## config.mk

```make
export PLATFORM = ihp-sg13g2
export DESIGN_NAME = ex_operand_stage_flat
export DESIGN_NICKNAME = d
export VERILOG_FILES = /design/src/rtl/ex_operand_if.sv /design/src/rtl/ex_operand_stage.sv /design/src/flat_wrapper.sv
export SDC_FILE = /design/constraint.sdc
export NUM_CORES = 1
export LEC_CHECK = 0
export BUFFER_PORTS_ARGS = -buffer_cell sg13g2_buf_2
export CAP_MARGIN = 20
export CELL_PAD_IN_SITES_DETAIL_PLACEMENT = 2
export CELL_PAD_IN_SITES_GLOBAL_PLACEMENT = 2
export CORE_MARGIN = 30
export CORE_UTILIZATION = 32
export DETAILED_ROUTE_END_ITERATION = 12
export HOLD_SLACK_MARGIN = 0.08
export PLACE_DENSITY_LB_ADDON = 0.15
export SYNTH_ARGS = -nofsm -noshare
export SYNTH_HDL_FRONTEND = slang
export SYNTH_SLANG_ARGS = --single-unit
```

## constraint.sdc

```tcl
create_clock -name clk -period 4.12 [get_ports clk]
set_input_delay 0.618 -clock clk [delete_from_list [all_inputs] [get_ports clk]]
set_output_delay 0.618 -clock clk [all_outputs]
set_load 0.01 [all_outputs]
```

## src/rtl/ex_operand_if.sv

```systemverilog
// ID/EX operand-stage bundle: decoded ID fields, EX/MEM and MEM/WB forwarding
// sources, ALU zero flag in; ALU operands, EX controls, stall and flush out.
interface ex_operand_if #(
  parameter int DATA_W = 32,
  parameter int REG_AW = 5
);
  logic              id_valid;
  logic [DATA_W-1:0] id_ReadData1;
  logic [DATA_W-1:0] id_ReadData2;
  logic [DATA_W-1:0] id_Imm;
  logic [REG_AW-1:0] id_Rs;
  logic [REG_AW-1:0] id_Rt;
  logic [REG_AW-1:0] id_Rd;
  logic              id_ALUSrc;
  logic              id_RegDst;
  logic              id_MemRead;
  logic              id_MemWrite;
  logic              id_RegWrite;
  logic              id_MemtoReg;
  logic              id_Branch;
  logic [3:0]        id_ALU_control;

  logic              mem_RegWrite;
  logic [REG_AW-1:0] mem_WriteReg;
  logic [DATA_W-1:0] mem_ALU_result;
  logic              wb_RegWrite;
  logic [REG_AW-1:0] wb_WriteReg;
  logic [DATA_W-1:0] wb_WriteData;
  logic              ZeroFlag;

  logic [DATA_W-1:0] ReadData1;
  logic [DATA_W-1:0] ReadData2;
  logic [3:0]        ALU_control;
  logic              ex_valid;
  logic [DATA_W-1:0] ex_StoreData;
  logic [REG_AW-1:0] ex_WriteReg;
  logic              ex_MemRead;
  logic              ex_MemWrite;
  logic              ex_RegWrite;
  logic              ex_MemtoReg;
  logic              stall;
  logic              flush;

  modport master (
    output id_valid, id_ReadData1, id_ReadData2, id_Imm, id_Rs, id_Rt, id_Rd,
           id_ALUSrc, id_RegDst, id_MemRead, id_MemWrite, id_RegWrite,
           id_MemtoReg, id_Branch, id_ALU_control,
           mem_RegWrite, mem_WriteReg, mem_ALU_result,
           wb_RegWrite, wb_WriteReg, wb_WriteData, ZeroFlag,
    input  ReadData1, ReadData2, ALU_control, ex_valid, ex_StoreData,
           ex_WriteReg, ex_MemRead, ex_MemWrite, ex_RegWrite, ex_MemtoReg,
           stall, flush
  );

  modport slave (
    input  id_valid, id_ReadData1, id_ReadData2, id_Imm, id_Rs, id_Rt, id_Rd,
           id_ALUSrc, id_RegDst, id_MemRead, id_MemWrite, id_RegWrite,
           id_MemtoReg, id_Branch, id_ALU_control,
           mem_RegWrite, mem_WriteReg, mem_ALU_result,
           wb_RegWrite, wb_WriteReg, wb_WriteData, ZeroFlag,
    output ReadData1, ReadData2, ALU_control, ex_valid, ex_StoreData,
           ex_WriteReg, ex_MemRead, ex_MemWrite, ex_RegWrite, ex_MemtoReg,
           stall, flush
  );
endinterface

```

## src/rtl/ex_operand_stage.sv

```systemverilog
// ID/EX pipeline register with EX/MEM and MEM/WB forwarding, branch flush and
// load-use stall. Load-use detection is built only when LOAD_USE_STALL_EN is defined.
module ex_operand_stage #(
  parameter int DATA_W = 32,
  parameter int REG_AW = 5
) (
  input  logic         clk,
  input  logic         rst_n,
  ex_operand_if.slave  io_ex
);

  logic              r_valid;
  logic [DATA_W-1:0] r_rd1;
  logic [DATA_W-1:0] r_rd2;
  logic [DATA_W-1:0] r_imm;
  logic [REG_AW-1:0] r_rs;
  logic [REG_AW-1:0] r_rt;
  logic [REG_AW-1:0] r_wreg;
  logic              r_alusrc;
  logic              r_memread;
  logic              r_memwrite;
  logic              r_regwrite;
  logic              r_memtoreg;
  logic              r_branch;
  logic [3:0]        r_alu_ctl;

  logic [DATA_W-1:0] w_fwd_rs;
  logic [DATA_W-1:0] w_fwd_rt;
  logic              w_flush;
  logic              w_stall;
  logic              w_load;

  // EX/MEM is checked first so it always overrides MEM/WB; r0 is never forwarded
  always_comb begin
    w_fwd_rs = r_rd1;
    if (r_rs != '0 && io_ex.mem_RegWrite && io_ex.mem_WriteReg == r_rs)
      w_fwd_rs = io_ex.mem_ALU_result;
    else if (r_rs != '0 && io_ex.wb_RegWrite && io_ex.wb_WriteReg == r_rs)
      w_fwd_rs = io_ex.wb_WriteData;
  end

  always_comb begin
    w_fwd_rt = r_rd2;
    if (r_rt != '0 && io_ex.mem_RegWrite && io_ex.mem_WriteReg == r_rt)
      w_fwd_rt = io_ex.mem_ALU_result;
    else if (r_rt != '0 && io_ex.wb_RegWrite && io_ex.wb_WriteReg == r_rt)
      w_fwd_rt = io_ex.wb_WriteData;
  end

  assign w_flush = r_valid && r_branch && io_ex.ZeroFlag;

`ifdef LOAD_USE_STALL_EN
  assign w_stall = io_ex.id_valid && r_valid && r_memread && (r_wreg != '0) &&
                   ((r_wreg == io_ex.id_Rs) || (r_wreg == io_ex.id_Rt)) && !w_flush;
`else
  assign w_stall = 1'b0;
`endif

  assign w_load = io_ex.id_valid && !w_flush && !w_stall;

  // Anything other than a clean load (flush, stall, empty ID) becomes a full bubble
  always_ff @(posedge clk or negedge rst_n) begin
    if (!rst_n) begin
      r_valid    <= 1'b0;
      r_rd1      <= '0;
      r_rd2      <= '0;
      r_imm      <= '0;
      r_rs       <= '0;
      r_rt       <= '0;
      r_wreg     <= '0;
      r_alusrc   <= 1'b0;
      r_memread  <= 1'b0;
      r_memwrite <= 1'b0;
      r_regwrite <= 1'b0;
      r_memtoreg <= 1'b0;
      r_branch   <= 1'b0;
      r_alu_ctl  <= 4'b0000;
    end else if (w_load) begin
      r_valid    <= 1'b1;
      r_rd1      <= io_ex.id_ReadData1;
      r_rd2      <= io_ex.id_ReadData2;
      r_imm      <= io_ex.id_Imm;
      r_rs       <= io_ex.id_Rs;
      r_rt       <= io_ex.id_Rt;
      r_wreg     <= io_ex.id_RegDst ? io_ex.id_Rd : io_ex.id_Rt;
      r_alusrc   <= io_ex.id_ALUSrc;
      r_memread  <= io_ex.id_MemRead;
      r_memwrite <= io_ex.id_MemWrite;
      r_regwrite <= io_ex.id_RegWrite;
      r_memtoreg <= io_ex.id_MemtoReg;
      r_branch   <= io_ex.id_Branch;
      r_alu_ctl  <= io_ex.id_ALU_control;
    end else begin
      r_valid    <= 1'b0;
      r_rd1      <= '0;
      r_rd2      <= '0;
      r_imm      <= '0;
      r_rs       <= '0;
      r_rt       <= '0;
      r_wreg     <= '0;
      r_alusrc   <= 1'b0;
      r_memread  <= 1'b0;
      r_memwrite <= 1'b0;
      r_regwrite <= 1'b0;
      r_memtoreg <= 1'b0;
      r_branch   <= 1'b0;
      r_alu_ctl  <= 4'b0000;
    end
  end

  assign io_ex.ReadData1    = w_fwd_rs;
  assign io_ex.ReadData2    = r_alusrc ? r_imm : w_fwd_rt;
  assign io_ex.ex_StoreData = w_fwd_rt;
  assign io_ex.ALU_control  = r_alu_ctl;
  assign io_ex.ex_valid     = r_valid;
  assign io_ex.ex_WriteReg  = r_wreg;
  assign io_ex.ex_MemRead   = r_memread;
  assign io_ex.ex_MemWrite  = r_memwrite;
  assign io_ex.ex_RegWrite  = r_regwrite;
  assign io_ex.ex_MemtoReg  = r_memtoreg;
  assign io_ex.stall        = w_stall;
  assign io_ex.flush        = w_flush;

endmodule

```

## src/flat_wrapper.sv

```systemverilog
// flat-port wrapper written by rule: the top's interface ports become plain ports
module ex_operand_stage_flat 
#(
  parameter int DATA_W = 32,
  parameter int REG_AW = 5
)
  (clk, rst_n, io_ex_id_valid, io_ex_id_ReadData1, io_ex_id_ReadData2, io_ex_id_Imm, io_ex_id_Rs, io_ex_id_Rt, io_ex_id_Rd, io_ex_id_ALUSrc, io_ex_id_RegDst, io_ex_id_MemRead, io_ex_id_MemWrite, io_ex_id_RegWrite, io_ex_id_MemtoReg, io_ex_id_Branch, io_ex_id_ALU_control, io_ex_mem_RegWrite, io_ex_mem_WriteReg, io_ex_mem_ALU_result, io_ex_wb_RegWrite, io_ex_wb_WriteReg, io_ex_wb_WriteData, io_ex_ZeroFlag, io_ex_ReadData1, io_ex_ReadData2, io_ex_ALU_control, io_ex_ex_valid, io_ex_ex_StoreData, io_ex_ex_WriteReg, io_ex_ex_MemRead, io_ex_ex_MemWrite, io_ex_ex_RegWrite, io_ex_ex_MemtoReg, io_ex_stall, io_ex_flush);
  ex_operand_if #(.DATA_W(DATA_W), .REG_AW(REG_AW)) io_ex_i ();
  input  logic clk;
  input  logic rst_n;
  input wire logic [$bits(io_ex_i.id_valid)-1:0] io_ex_id_valid;
  input wire logic [$bits(io_ex_i.id_ReadData1)-1:0] io_ex_id_ReadData1;
  input wire logic [$bits(io_ex_i.id_ReadData2)-1:0] io_ex_id_ReadData2;
  input wire logic [$bits(io_ex_i.id_Imm)-1:0] io_ex_id_Imm;
  input wire logic [$bits(io_ex_i.id_Rs)-1:0] io_ex_id_Rs;
  input wire logic [$bits(io_ex_i.id_Rt)-1:0] io_ex_id_Rt;
  input wire logic [$bits(io_ex_i.id_Rd)-1:0] io_ex_id_Rd;
  input wire logic [$bits(io_ex_i.id_ALUSrc)-1:0] io_ex_id_ALUSrc;
  input wire logic [$bits(io_ex_i.id_RegDst)-1:0] io_ex_id_RegDst;
  input wire logic [$bits(io_ex_i.id_MemRead)-1:0] io_ex_id_MemRead;
  input wire logic [$bits(io_ex_i.id_MemWrite)-1:0] io_ex_id_MemWrite;
  input wire logic [$bits(io_ex_i.id_RegWrite)-1:0] io_ex_id_RegWrite;
  input wire logic [$bits(io_ex_i.id_MemtoReg)-1:0] io_ex_id_MemtoReg;
  input wire logic [$bits(io_ex_i.id_Branch)-1:0] io_ex_id_Branch;
  input wire logic [$bits(io_ex_i.id_ALU_control)-1:0] io_ex_id_ALU_control;
  input wire logic [$bits(io_ex_i.mem_RegWrite)-1:0] io_ex_mem_RegWrite;
  input wire logic [$bits(io_ex_i.mem_WriteReg)-1:0] io_ex_mem_WriteReg;
  input wire logic [$bits(io_ex_i.mem_ALU_result)-1:0] io_ex_mem_ALU_result;
  input wire logic [$bits(io_ex_i.wb_RegWrite)-1:0] io_ex_wb_RegWrite;
  input wire logic [$bits(io_ex_i.wb_WriteReg)-1:0] io_ex_wb_WriteReg;
  input wire logic [$bits(io_ex_i.wb_WriteData)-1:0] io_ex_wb_WriteData;
  input wire logic [$bits(io_ex_i.ZeroFlag)-1:0] io_ex_ZeroFlag;
  output wire logic [$bits(io_ex_i.ReadData1)-1:0] io_ex_ReadData1;
  output wire logic [$bits(io_ex_i.ReadData2)-1:0] io_ex_ReadData2;
  output wire logic [$bits(io_ex_i.ALU_control)-1:0] io_ex_ALU_control;
  output wire logic [$bits(io_ex_i.ex_valid)-1:0] io_ex_ex_valid;
  output wire logic [$bits(io_ex_i.ex_StoreData)-1:0] io_ex_ex_StoreData;
  output wire logic [$bits(io_ex_i.ex_WriteReg)-1:0] io_ex_ex_WriteReg;
  output wire logic [$bits(io_ex_i.ex_MemRead)-1:0] io_ex_ex_MemRead;
  output wire logic [$bits(io_ex_i.ex_MemWrite)-1:0] io_ex_ex_MemWrite;
  output wire logic [$bits(io_ex_i.ex_RegWrite)-1:0] io_ex_ex_RegWrite;
  output wire logic [$bits(io_ex_i.ex_MemtoReg)-1:0] io_ex_ex_MemtoReg;
  output wire logic [$bits(io_ex_i.stall)-1:0] io_ex_stall;
  output wire logic [$bits(io_ex_i.flush)-1:0] io_ex_flush;
  assign io_ex_i.id_valid = io_ex_id_valid;
  assign io_ex_i.id_ReadData1 = io_ex_id_ReadData1;
  assign io_ex_i.id_ReadData2 = io_ex_id_ReadData2;
  assign io_ex_i.id_Imm = io_ex_id_Imm;
  assign io_ex_i.id_Rs = io_ex_id_Rs;
  assign io_ex_i.id_Rt = io_ex_id_Rt;
  assign io_ex_i.id_Rd = io_ex_id_Rd;
  assign io_ex_i.id_ALUSrc = io_ex_id_ALUSrc;
  assign io_ex_i.id_RegDst = io_ex_id_RegDst;
  assign io_ex_i.id_MemRead = io_ex_id_MemRead;
  assign io_ex_i.id_MemWrite = io_ex_id_MemWrite;
  assign io_ex_i.id_RegWrite = io_ex_id_RegWrite;
  assign io_ex_i.id_MemtoReg = io_ex_id_MemtoReg;
  assign io_ex_i.id_Branch = io_ex_id_Branch;
  assign io_ex_i.id_ALU_control = io_ex_id_ALU_control;
  assign io_ex_i.mem_RegWrite = io_ex_mem_RegWrite;
  assign io_ex_i.mem_WriteReg = io_ex_mem_WriteReg;
  assign io_ex_i.mem_ALU_result = io_ex_mem_ALU_result;
  assign io_ex_i.wb_RegWrite = io_ex_wb_RegWrite;
  assign io_ex_i.wb_WriteReg = io_ex_wb_WriteReg;
  assign io_ex_i.wb_WriteData = io_ex_wb_WriteData;
  assign io_ex_i.ZeroFlag = io_ex_ZeroFlag;
  assign io_ex_ReadData1 = io_ex_i.ReadData1;
  assign io_ex_ReadData2 = io_ex_i.ReadData2;
  assign io_ex_ALU_control = io_ex_i.ALU_control;
  assign io_ex_ex_valid = io_ex_i.ex_valid;
  assign io_ex_ex_StoreData = io_ex_i.ex_StoreData;
  assign io_ex_ex_WriteReg = io_ex_i.ex_WriteReg;
  assign io_ex_ex_MemRead = io_ex_i.ex_MemRead;
  assign io_ex_ex_MemWrite = io_ex_i.ex_MemWrite;
  assign io_ex_ex_RegWrite = io_ex_i.ex_RegWrite;
  assign io_ex_ex_MemtoReg = io_ex_i.ex_MemtoReg;
  assign io_ex_stall = io_ex_i.stall;
  assign io_ex_flush = io_ex_i.flush;
  ex_operand_stage #(.DATA_W(DATA_W), .REG_AW(REG_AW)) u_core (.clk(clk), .rst_n(rst_n), .io_ex(io_ex_i));
endmodule
```

==> results.md, run 1 <==
* CTS Hold Bufs at 0
* Final ANT Viol Nets at 0
* Max Clk Rate at 317 MHz
* Syn nets at 860
* Port Buf Inserts at 312
* Worst Hold Class: in -> reg
* Clk Latency, worst-skew pair at 0.37 ns
* Setup slack after layout at 0.962 ns
* Dpl hpwl at 36500 um
* Fin Hold WS at 0.396 ns
* Pre-CTS setup slack at 1.01 ns
* P per Cell Area at 227 nW/um2
* Status: finished, violations left
* First-pass GRT wire length at 60300 um
* Setup Fix Bufs, Post-CTS at 0
* WL Metal4 at 782 um
* # fillers at 2340
* Vias per Instance at 5.84
* Clk_skew at 0.00424 ns
* VDD IR max at 2.32 mV
* Required time of the critical path at 3.50 ns
* Setup CP Type: in -> out
* Synth Register Bits at 122
* Worst slew pin tran at 0.560 ns
* Metal3 wire length at 20000 um
* CTS clk-pin slew, worst paths at 0.02 ns
* Final Cycle Share at 0.766
* Starting Density at 0.324
* Vias at 6164
* Share of cells above drive strength 1 at 0.346
* Final nets at 1254
* Relative slew slack at 0.777
* Die area at 63000 um2
* Post-Place Cells at 1001
* Area post-placement at 14700 um2
* Max-capacitance violation count at 0
* Post-Syn Area at 11700 um2
* # H-tree levels at 5
* IO Count at 314
* Top-area cell type share of the netlist area at 0.512
* Core Area at 36000 um2
* Largest area contributor in the netlist: dfrbpq_1
* Crit path capture type: output pin
* Post-synthesis sequential area ratio at 0.512
* Setup TNS at 0 ns
* Chip height at 251 um
* Static leakage at 1330 nW
* GRT Util Overall at 0.0891
* Max-fanout violation count at 1
* Post-route cell area at 16200 um2
* Yosys warning count at 1
* CP startpoint kind: primary input
* Initial antenna violation count at 0
* Post-Syn Instances at 658
* Library cells used by synthesis at 27
* CP Max Fanout at 8
* Final Max Slew Viols at 0
* TritonRoute pass-1 iters at 4
* Metal2 Routed Length at 22100 um
* CTS root buffer: buf_8
* Gr ovfl total at 0
* Leading cell types by total area after synthesis: dfrbpq_1, mux2_1, and2_1
* DRC Markers at 0
* Multi-input logic area at 4980 um2
* Vias in the first global route at 7083
* Die width at 251 um
* Gp weighted congestion at 0.606
* CTS buffer count at 49
* CTS tree: done
* CTS Buffer Depth at 3
* Avg Cell Area, Syn at 17.8 um2
* RSZ-0062 raised after global routing: false
* Setup Viol. Count Final at 0
* Row Count at 50
* 1st-iter DRT viols at 292
* Tmin final at 3.16 ns
* Antenna diodes at 0
* Pin count of the biggest net entering global routing at 17
* Area grow syn2layout at 38.9%
* Final Non-Filler Cells at 1056
* Final core occ at 0.451
* Arr. time, crit path at 2.54 ns
* Failing checks: fanout limit
* DRT Wirelength at 42900 um
* Sink Count at 122
* Tap Count at 0
* Post-cts repair resize count at 0
* Reg area at 5980 um2
* Tot Pwr at 3.68 mW
* Drt wl/cell at 40.6 um
* Final Hold Viols at 0
final cells by class:
class / count / area share
Clock buffer: 49 / 0.0927
Timing Repair Buffer: 398 / 0.213
Multi-Input combinational cell: 429 / 0.307
Clock inverter: 6 / 0.00201
Sequential cell: 122 / 0.368
Tie cell: 1 / 0.000447
Inverter: 51 / 0.0171
report_power, final:
part           internal (mW)  total (mW)  switching [mW]
clock                   1.15        1.62           0.470
sequential              1.67        1.68          0.0152
combinational          0.176       0.370           0.194
cell usage in the layout, fill, tap and decap left out, types with 3 or more instances in the layout:
cell,instances
a21oi_1,25
and3_1,19
and2_1,117
nor2_1,5
nor2b_1,5
a22oi_1,26
dfrbpq_1,122
xor2_1,17
nand2_1,37
buf_16,16
mux2_1,77
inv_1,57
o21ai_1,38
buf_8,33
nor4_2,3
buf_2,313
a221oi_1,21
xnor2_1,3
a21o_1,13
buf_1,85
nor4_1,16
cells by family (layout without fill, tap and decap cells):
| group | Yosys count | count (layout) | synth area share |
|---|---|---|---|
| xor+xnor | 20 | 20 | 0.0248 |
| other cells | 1 | 1 | 0.000621 |
| simple gates | 209 | 209 | 0.168 |
| flops | 122 | 122 | 0.512 |
| buf+inv | 106 | 504 | 0.0620 |
| compound gates | 123 | 123 | 0.113 |
| mux | 77 | 77 | 0.120 |
flip-flops by register name, summed over array words and instances, names as in the netlist:
name and flops:
u_core.r_imm 32, u_core.r_rd1 32, u_core.r_rd2 32, u_core.io_ex.ex_WriteReg 5
u_core.r_rs 5, u_core.r_rt 5, u_core.io_ex.ALU_control 4, u_core.io_ex.ex_MemRead 1
u_core.io_ex.ex_MemWrite 1, u_core.io_ex.ex_MemtoReg 1, u_core.io_ex.ex_RegWrite 1, u_core.io_ex.ex_valid 1
u_core.r_alusrc 1, u_core.r_branch 1
worst paths after layout:
kind | slack [ns] | to | depth (start not counted) | start
min reg2reg | 0.50 | u_core.io_ex.ex_WriteReg[4] | 3 | u_core.r_branch
min | 0.40 | u_core.r_rd2[5] | 2 | io_ex_id_ReadData2[5]
max reg2reg | 2.52 | u_core.r_rd1[21] | 8 | u_core.io_ex.ex_valid
max | 0.96 | io_ex_ReadData2[16] | 10 | io_ex_mem_WriteReg[0]
min in group asynchronous | 0.51 | u_core.r_alusrc | 1 | rst_n
max in group asynchronous | 2.80 | u_core.r_imm[15] | 4 | rst_n
synthesized netlist by cell type (all sizes together):
library cell  number
a21o              13
a21oi             25
a221oi            21
a22oi             26
and2             117
and3              19
buf               55
dfrbpq           122
inv               51
mux2              77
nand2             37
nand2b             1
nand3              1
nand4              2
nor2               5
nor2b              5
nor4              19
o21ai             38
or2                2
or4                1
tielo              1
xnor2              3
xor2              17
routing by layer:
metal	track usage	vias to the layer above	share of wire
Metal3	0.148	74	0.47
Metal5	0	-	0
Metal1	-	3128	-
Metal4	0.000831	0	0.018
Metal2	0.214	2962	0.52
worst max-delay path, stage by stage:
cell and delay [ns]:
buf_2 0.08, or2_1 0.12, a221oi_1 0.46, and2_1 0.30, buf_1 0.19, buf_1 0.20, buf_1 0.21, a221oi_1 0.11
o21ai_1 0.13, buf_2 0.11
Power figures use the tool's default switching activity.
==> inputs of run 2 (changes only) <==
--- a/config.mk
+++ b/config.mk
@@ -5,12 +5,13 @@
 export SDC_FILE = /design/constraint.sdc
 export NUM_CORES = 1
 export LEC_CHECK = 0
+export ABC_AREA = 1
 export BUFFER_PORTS_ARGS = -buffer_cell sg13g2_buf_2
 export CAP_MARGIN = 20
 export CELL_PAD_IN_SITES_DETAIL_PLACEMENT = 2
 export CELL_PAD_IN_SITES_GLOBAL_PLACEMENT = 2
 export CORE_MARGIN = 30
-export CORE_UTILIZATION = 32
+export CORE_UTILIZATION = 26
 export DETAILED_ROUTE_END_ITERATION = 12
 export HOLD_SLACK_MARGIN = 0.08
 export PLACE_DENSITY_LB_ADDON = 0.15
==> constraint.sdc (replaced) <==
create_clock -name clk -period 2.61 [get_ports clk]
set_input_delay 0.3915 -clock clk [delete_from_list [all_inputs] [get_ports clk]]
set_output_delay 0.3915 -clock clk [all_outputs]
set_load 0.01 [all_outputs]
==> run 2 against run 1 <==
Effect of this change:
- the run still ends with fanout limit unresolved
- clock skew about the same
- final cell count increased by 15%
- sequential power increased by 58%
- total power increased by 58%
- global-route usage decreased by 0.80 points
- setup slack got worse by 0.69 ns
- sequential share of layout area decreased by 0.58 points
- register-to-register slack got worse by 1.2 ns
- combinational power increased by 63%
- sequential cell count unchanged
- worst hold slack got worse by 0.22 ns
- core utilization decreased by 8.5 points
- largest power group unchanged
==> results.md, run 2 <==
* Final core occ at 0.366
* Vias at 6511
* Worst hold stages at 2
* Post-synthesis sequential area ratio at 0.504
* Die area at 74800 um2
* Gr ovfl total at 0
* Setup TNS at 0 ns
* 1st-iter DRT viols at 216
* Int Power at 4.73 mW
* Relative slew slack at 0.891
* Syn nets at 1006
* Post-Syn Area at 11800 um2
* Synth Register Bits at 122
* Ys flop type: dfrbpq_1
* Sw frac at 0.187
* # H-tree levels at 5
* # fillers at 3171
* Final Hold Viols at 0
* Avg Cell Area, Syn at 14.7 um2
* Most common cell in the netlist: nand2_1
* Die width at 273 um
* Max-capacitance violation count at 0
* Arr. time, crit path at 1.95 ns
* CP startpoint kind: register
* Clock network fraction of design power at 0.441
* Gp weighted congestion at 0.597
* Crit path capture type: output pin
* RSZ-0062 raised after global routing: false
* Core Area at 45100 um2
* Most frequent cells in the layout: buf_2, nand2_1, nand3_1
* Share of cells above drive strength 1 at 0.308
* Max Clk Rate at 427 MHz
* Final nets at 1410
* CP Max Fanout at 7
* CTS tree: done
* Post-Syn Instances at 804
* DRC Markers at 0
* First-pass GRT wire length at 64200 um
* CTS buffer count at 49
* Sequential power share at 0.456
* CTS clk-pin slew, worst paths at 0.03 ns
* Final Max Slew Viols at 0
* Worst r2r src: u_core.r_branch
* Final ANT Viol Nets at 0
* Starting Density at 0.263
* Required time of the critical path at 2.22 ns
* IO Count at 314
* Library cells used by synthesis at 24
* Tmin final at 2.34 ns
* Vias in the first global route at 7630
* Combinational Power Share at 0.103
* Chip height at 273 um
* Leading cell types by total area after synthesis: dfrbpq_1, nand2_1, nand3_1
* R2r endpoint: u_core.r_imm[24]
* Setup Fix Bufs, Post-CTS at 0
* Pin count of the biggest net entering global routing at 17
* Max-fanout violation count at 1
* CTS root buffer: buf_8
* Antenna diodes at 0
* P per Cell Area at 353 nW/um2
* Hold_sp: io_ex_id_Imm[25]
* Drt wl/cell at 38.2 um
* GRT Util Overall at 0.0811
* Static leakage at 1860 nW
* Port Buf Inserts at 312
* Worst Hold Class: in -> reg
* Worst slew pin tran at 0.274 ns
* Clk Latency, worst-skew pair at 0.37 ns
* VDD IR max at 16.7 mV
* Dpl hpwl at 39900 um
* Clk_skew at 0.00434 ns
* Setup Viol. Count Final at 0
* Tap Count at 0
* Initial antenna violation count at 0
* Status: finished, violations left
* Top cells by count, synth: nand2_1, nand3_1, dfrbpq_1
* Vias per Instance at 5.37
* DRT Wirelength at 46300 um
* Setup CP Type: reg -> out
* R2R cell count at 7
* Sw power at 1.09 mW
* Worst R2R Setup Slack at 1.34 ns
* Most common cell after layout, fill and taps aside: buf_2
* Area grow syn2layout at 39.2%
* TritonRoute pass-1 iters at 4
* Worst Hold Endpoint: u_core.r_imm[25]
* Top-area cell type share of the netlist area at 0.504
* Biggest regs: u_core.r_imm x32, u_core.r_rd1 x32, u_core.r_rd2 x32
* Sink Count at 122
* Largest area contributor in the netlist: dfrbpq_1
* Final Cycle Share at 0.896
* Row Count at 56
* CTS Buffer Depth at 3
* Yosys warning count at 1
* Failing checks: fanout limit
==> run 2: cell types whose count changed after synthesis, sizes merged, moves of 17 or more <==
cell and delta:
a21oi -17, a221oi -21, a22oi -24, and2 -85
and3 -18, inv -33, mux2 -77, nand2 +153
nand2b +67, nand3 +131, nand3b +32, nor2b +112
nor4 -18, o21ai -36
==> run 2: power groups by stage <==
stage | clock, mW | combinational [mW] | sequential, mW
after floorplan | 0 | 0.260 | 2.67
after global placement | 0 | 0.608 | 2.67
after detailed placement | 0 | 0.613 | 2.67
after CTS | 2.62 | 0.616 | 2.65
after global routing | 2.72 | 0.669 | 2.66
final | 2.57 | 0.602 | 2.65
==> run 2: timing repair <==
item / CTS / global route
setup endpoints to repair: 0 / 1
resized for setup: 0 / 1
hold buffers: 0 / 0
==> run 2: worst max path at each step <==
stage                     cells after the start            startpoint  slack (ns)             endpoint
final                                        12        u_core.r_rt[1]        0.27  io_ex_ReadData2[20]
after global routing                         12        u_core.r_rt[2]        0.06  io_ex_ReadData2[23]
after CTS                                    12        u_core.r_rt[1]        0.18  io_ex_ReadData2[23]
after detailed placement                     13    io_ex_mem_RegWrite        0.41  io_ex_ReadData2[23]
after global placement                       11     io_ex_wb_RegWrite        0.47  io_ex_ReadData1[20]
after floorplan                              10  io_ex_wb_WriteReg[2]        1.12  io_ex_ReadData2[10]
==> run 2: metal layers <==
layer   up-vias  part of all wire  global-route usage  routed length [um]
Metal2     3013              0.50               0.183               23100
Metal1     3473                 -                   -                   -
Metal4        0            0.0026                   0                 122
Metal5        -                 0                   0                   0
Metal3       25              0.50               0.144               23100
==> run 2: cell families after synthesis <==
group | share of synthesized area
simple gates | 0.430
other cells | 0.000613
buf+inv | 0.0455
flops | 0.504
compound gates | 0.00949
xor+xnor | 0.00980
==> run 2: cell type report <==
class | count | area, um2 | area share
repair buffers | 409 | 3540 | 0.215
flip-flops and latches | 122 | 5980 | 0.362
multi-input cells | 607 | 5330 | 0.323
clock buffers | 49 | 1500 | 0.0912
clock inverters | 6 | 32.7 | 0.00198
inverters | 18 | 103 | 0.00627
tie cells | 1 | 7.26 | 0.000440
==> run 2: per-stage QoR <==
step	hold slack, ns	instances	total power, mW	setup slack (ns)	area [um2]
6_report	0.174	1212	5.82	0.270	16500
3_3_place_gp	0.383	1157	3.28	0.469	15000
3_5_place_dp	0.391	1157	3.29	0.410	15000
2_1_floorplan	0.383	804	2.93	1.12	11800
5_1_grt	0.131	1212	6.04	0.0615	16500
4_1_cts	0.142	1212	5.89	0.176	16500
==> run 2: critical path: stages, from the launching register on <==
cell	delay, ns
dfrbpq_1	0.21
inv_2	0.07
a21oi_1	0.08
nand3_1	0.11
nor2_1	0.09
nand2_1	0.19
inv_2	0.15
buf_2	0.17
buf_1	0.17
nand2b_1	0.11
nand3_1	0.09
nand2_1	0.06
buf_2	0.09
==> inputs of run 3 (changes only) <==
--- a/config.mk
+++ b/config.mk
@@ -6,13 +6,14 @@
 export NUM_CORES = 1
 export LEC_CHECK = 0
 export ABC_AREA = 1
-export BUFFER_PORTS_ARGS = -buffer_cell sg13g2_buf_2
 export CAP_MARGIN = 20
 export CELL_PAD_IN_SITES_DETAIL_PLACEMENT = 2
 export CELL_PAD_IN_SITES_GLOBAL_PLACEMENT = 2
 export CORE_MARGIN = 30
-export CORE_UTILIZATION = 26
+export CORE_UTILIZATION = 32
+export CTS_CLUSTER_SIZE = 6
 export DETAILED_ROUTE_END_ITERATION = 12
+export DONT_BUFFER_PORTS = 1
 export HOLD_SLACK_MARGIN = 0.08
 export PLACE_DENSITY_LB_ADDON = 0.15
 export SYNTH_ARGS = -nofsm -noshare
==> run 3 against run 2 <==
Effect of this change:
- the flow still finishes with violations (fanout limit)
- non-clock buffer count is 312 lower
- largest cell class unchanged
- clock skew hardly changed
- register-to-register slack worse by 0.15 ns
- via count is 14% lower
- critical path type unchanged
==> results.md, run 3 (synthesis gave the netlist of run 2 again) <==
* Status: finished, violations left
* Failing checks: fanout limit
* Arr. time, crit path at 2.00 ns
* Setup TNS at 0 ns
* Sink Count at 122
* Final core occ at 0.383
* CP Max Fanout at 8
* Slowest cell on the critical path: nor2_1
* Pre-CTS setup slack at 0.372 ns
* Tap Count at 0
* TritonRoute pass-1 iters at 4
* Area grow syn2layout at 17.2%
* 1st-iter DRT viols at 277
* Row Count at 50
* Pin count of the biggest net entering global routing at 123
* WP buf/inv at 3
* IO Count at 314
* Multi-input logic area at 5330 um2
* Gr ovfl total at 0
* Fin Hold WS at 0.117 ns
* Most common cell after layout, fill and taps aside: nand2_1
* Final Non-Filler Cells at 900
* Chip height at 252 um
* # fillers at 2469
* Vias at 5579
* Starting Density at 0.326
* DRT Wirelength at 41800 um
* Setup Viol. Count Final at 0
* CP startpoint kind: register
* Share of cells above drive strength 1 at 0.0667
* Final ANT Viol Nets at 0
* Post-Place Cells at 822
* Crit path capture type: output pin
* Dpl hpwl at 35000 um
* # H-tree levels at 5
* Post-route cell area at 13900 um2
* Biggest regs: u_core.r_imm x32, u_core.r_rd1 x32, u_core.r_rd2 x32
* Port Buf Inserts at 0
* Max Clk Rate at 419 MHz
* Reg area at 5980 um2
* Setup CP Type: reg -> out
* Crit-path cells: inv_1, nand2_1, nand3_1, nor2_1, nand2_2, buf_1, buf_1, nand2_1, nand3_1, nand3_1, nand2_1
* Tot Pwr at 5.61 mW
* Most frequent cells in the layout: nand2_1, nand3_1, dfrbpq_1
* Core Area at 36300 um2
* CTS Buffer Depth at 3
* Antenna diodes at 0
* CTS tree: done
* CTS clk-pin slew, worst paths at 0.03 ns
* P per Cell Area at 404 nW/um2
* Final Cycle Share at 0.915
* GRT Util Overall at 0.0842
* Final Max Slew Viols at 0
* Vias per Instance at 6.20
* CTS root buffer: buf_8
* Max-fanout violation count at 1
* Worst R2R Setup Slack at 1.19 ns
* Clk_skew at 0.00466 ns
* DRC Markers at 0
* Initial antenna violation count at 0
* Worst path max stage delay at 0.30 ns
* CTS buffer count at 49
* VDD IR max at 5.97 mV
* Worst Hold Class: in -> reg
* Final Hold Viols at 0
* Required time of the critical path at 2.22 ns
* Relative slew slack at 0.861
* Die width at 252 um
* Clk Latency, worst-skew pair at 0.36 ns
* Setup slack after layout at 0.222 ns
* First-pass GRT wire length at 57300 um
* Max-capacitance violation count at 0
* Die area at 63700 um2
* Static leakage at 1460 nW
* Tmin final at 2.39 ns
* Vias in the first global route at 6167
* Family with the most delay on the worst path: simple AND/OR/NAND/NOR gates
* Drt wl/cell at 46.5 um
* Worst slew pin tran at 0.348 ns
* RSZ-0062 raised after global routing: false
* Area post-placement at 12000 um2
* Final nets at 1098
* Gp weighted congestion at 0.633
-- run 3: final cells by class --
type | instances | share of cell area
sequential | 122 | 0.430
multi-input combinational | 607 | 0.384
clock buffer | 49 | 0.108
timing repair buffer | 97 | 0.0673
inverter | 18 | 0.00745
clock inverter | 6 | 0.00235
tie | 1 | 0.000523
-- run 3: power breakdown --
group | total [mW] | switching (mW) | internal (mW)
combinational | 0.391 | 0.232 | 0.160
sequential | 2.66 | 0.0271 | 2.63
clock | 2.56 | 0.740 | 1.82
total | 5.61 | 0.998 | 4.61
-- run 3: what timing repair did --
action,4_1_cts,5_1_grt
setup buffers,0,0
endpoints found under the hold margin,0,23
endpoints found under the setup margin,0,8
hold buffers,0,23
gates resized for setup,0,1
-- run 3: worst reg2reg max path, stage by stage, from the launching register on --
cell and delay [ns]:
dfrbpq_1 0.23, and3_1 0.20, nor2b_1 0.06, inv_1 0.19
buf_1 0.21, buf_1 0.17, buf_1 0.17, nor2b_1 0.06
-- run 3: worst paths after layout --
| kind | from | end | cells after the start |
|---|---|---|---|
| setup / recovery | u_core.r_rt[2] | io_ex_ReadData2[30] | 11 |
| hold / removal | io_ex_id_ReadData1[8] | u_core.r_rd1[8] | 1 |
| setup reg to reg | u_core.io_ex.ex_valid | u_core.r_rd1[16] | 7 |
| hold reg to reg | u_core.r_branch | u_core.io_ex.ex_valid | 2 |
| max in group asynchronous | rst_n | u_core.r_rd1[18] | 0 |
| min in group asynchronous | rst_n | u_core.r_imm[4] | 0 |
-- run 3: layer usage --
metal	global-route usage	routed length [um]	vias up
Metal1	-	-	2844
Metal2	0.185	20100	2693
Metal3	0.153	21300	42
Metal4	0.000868	387	0
Metal5	0	0	-
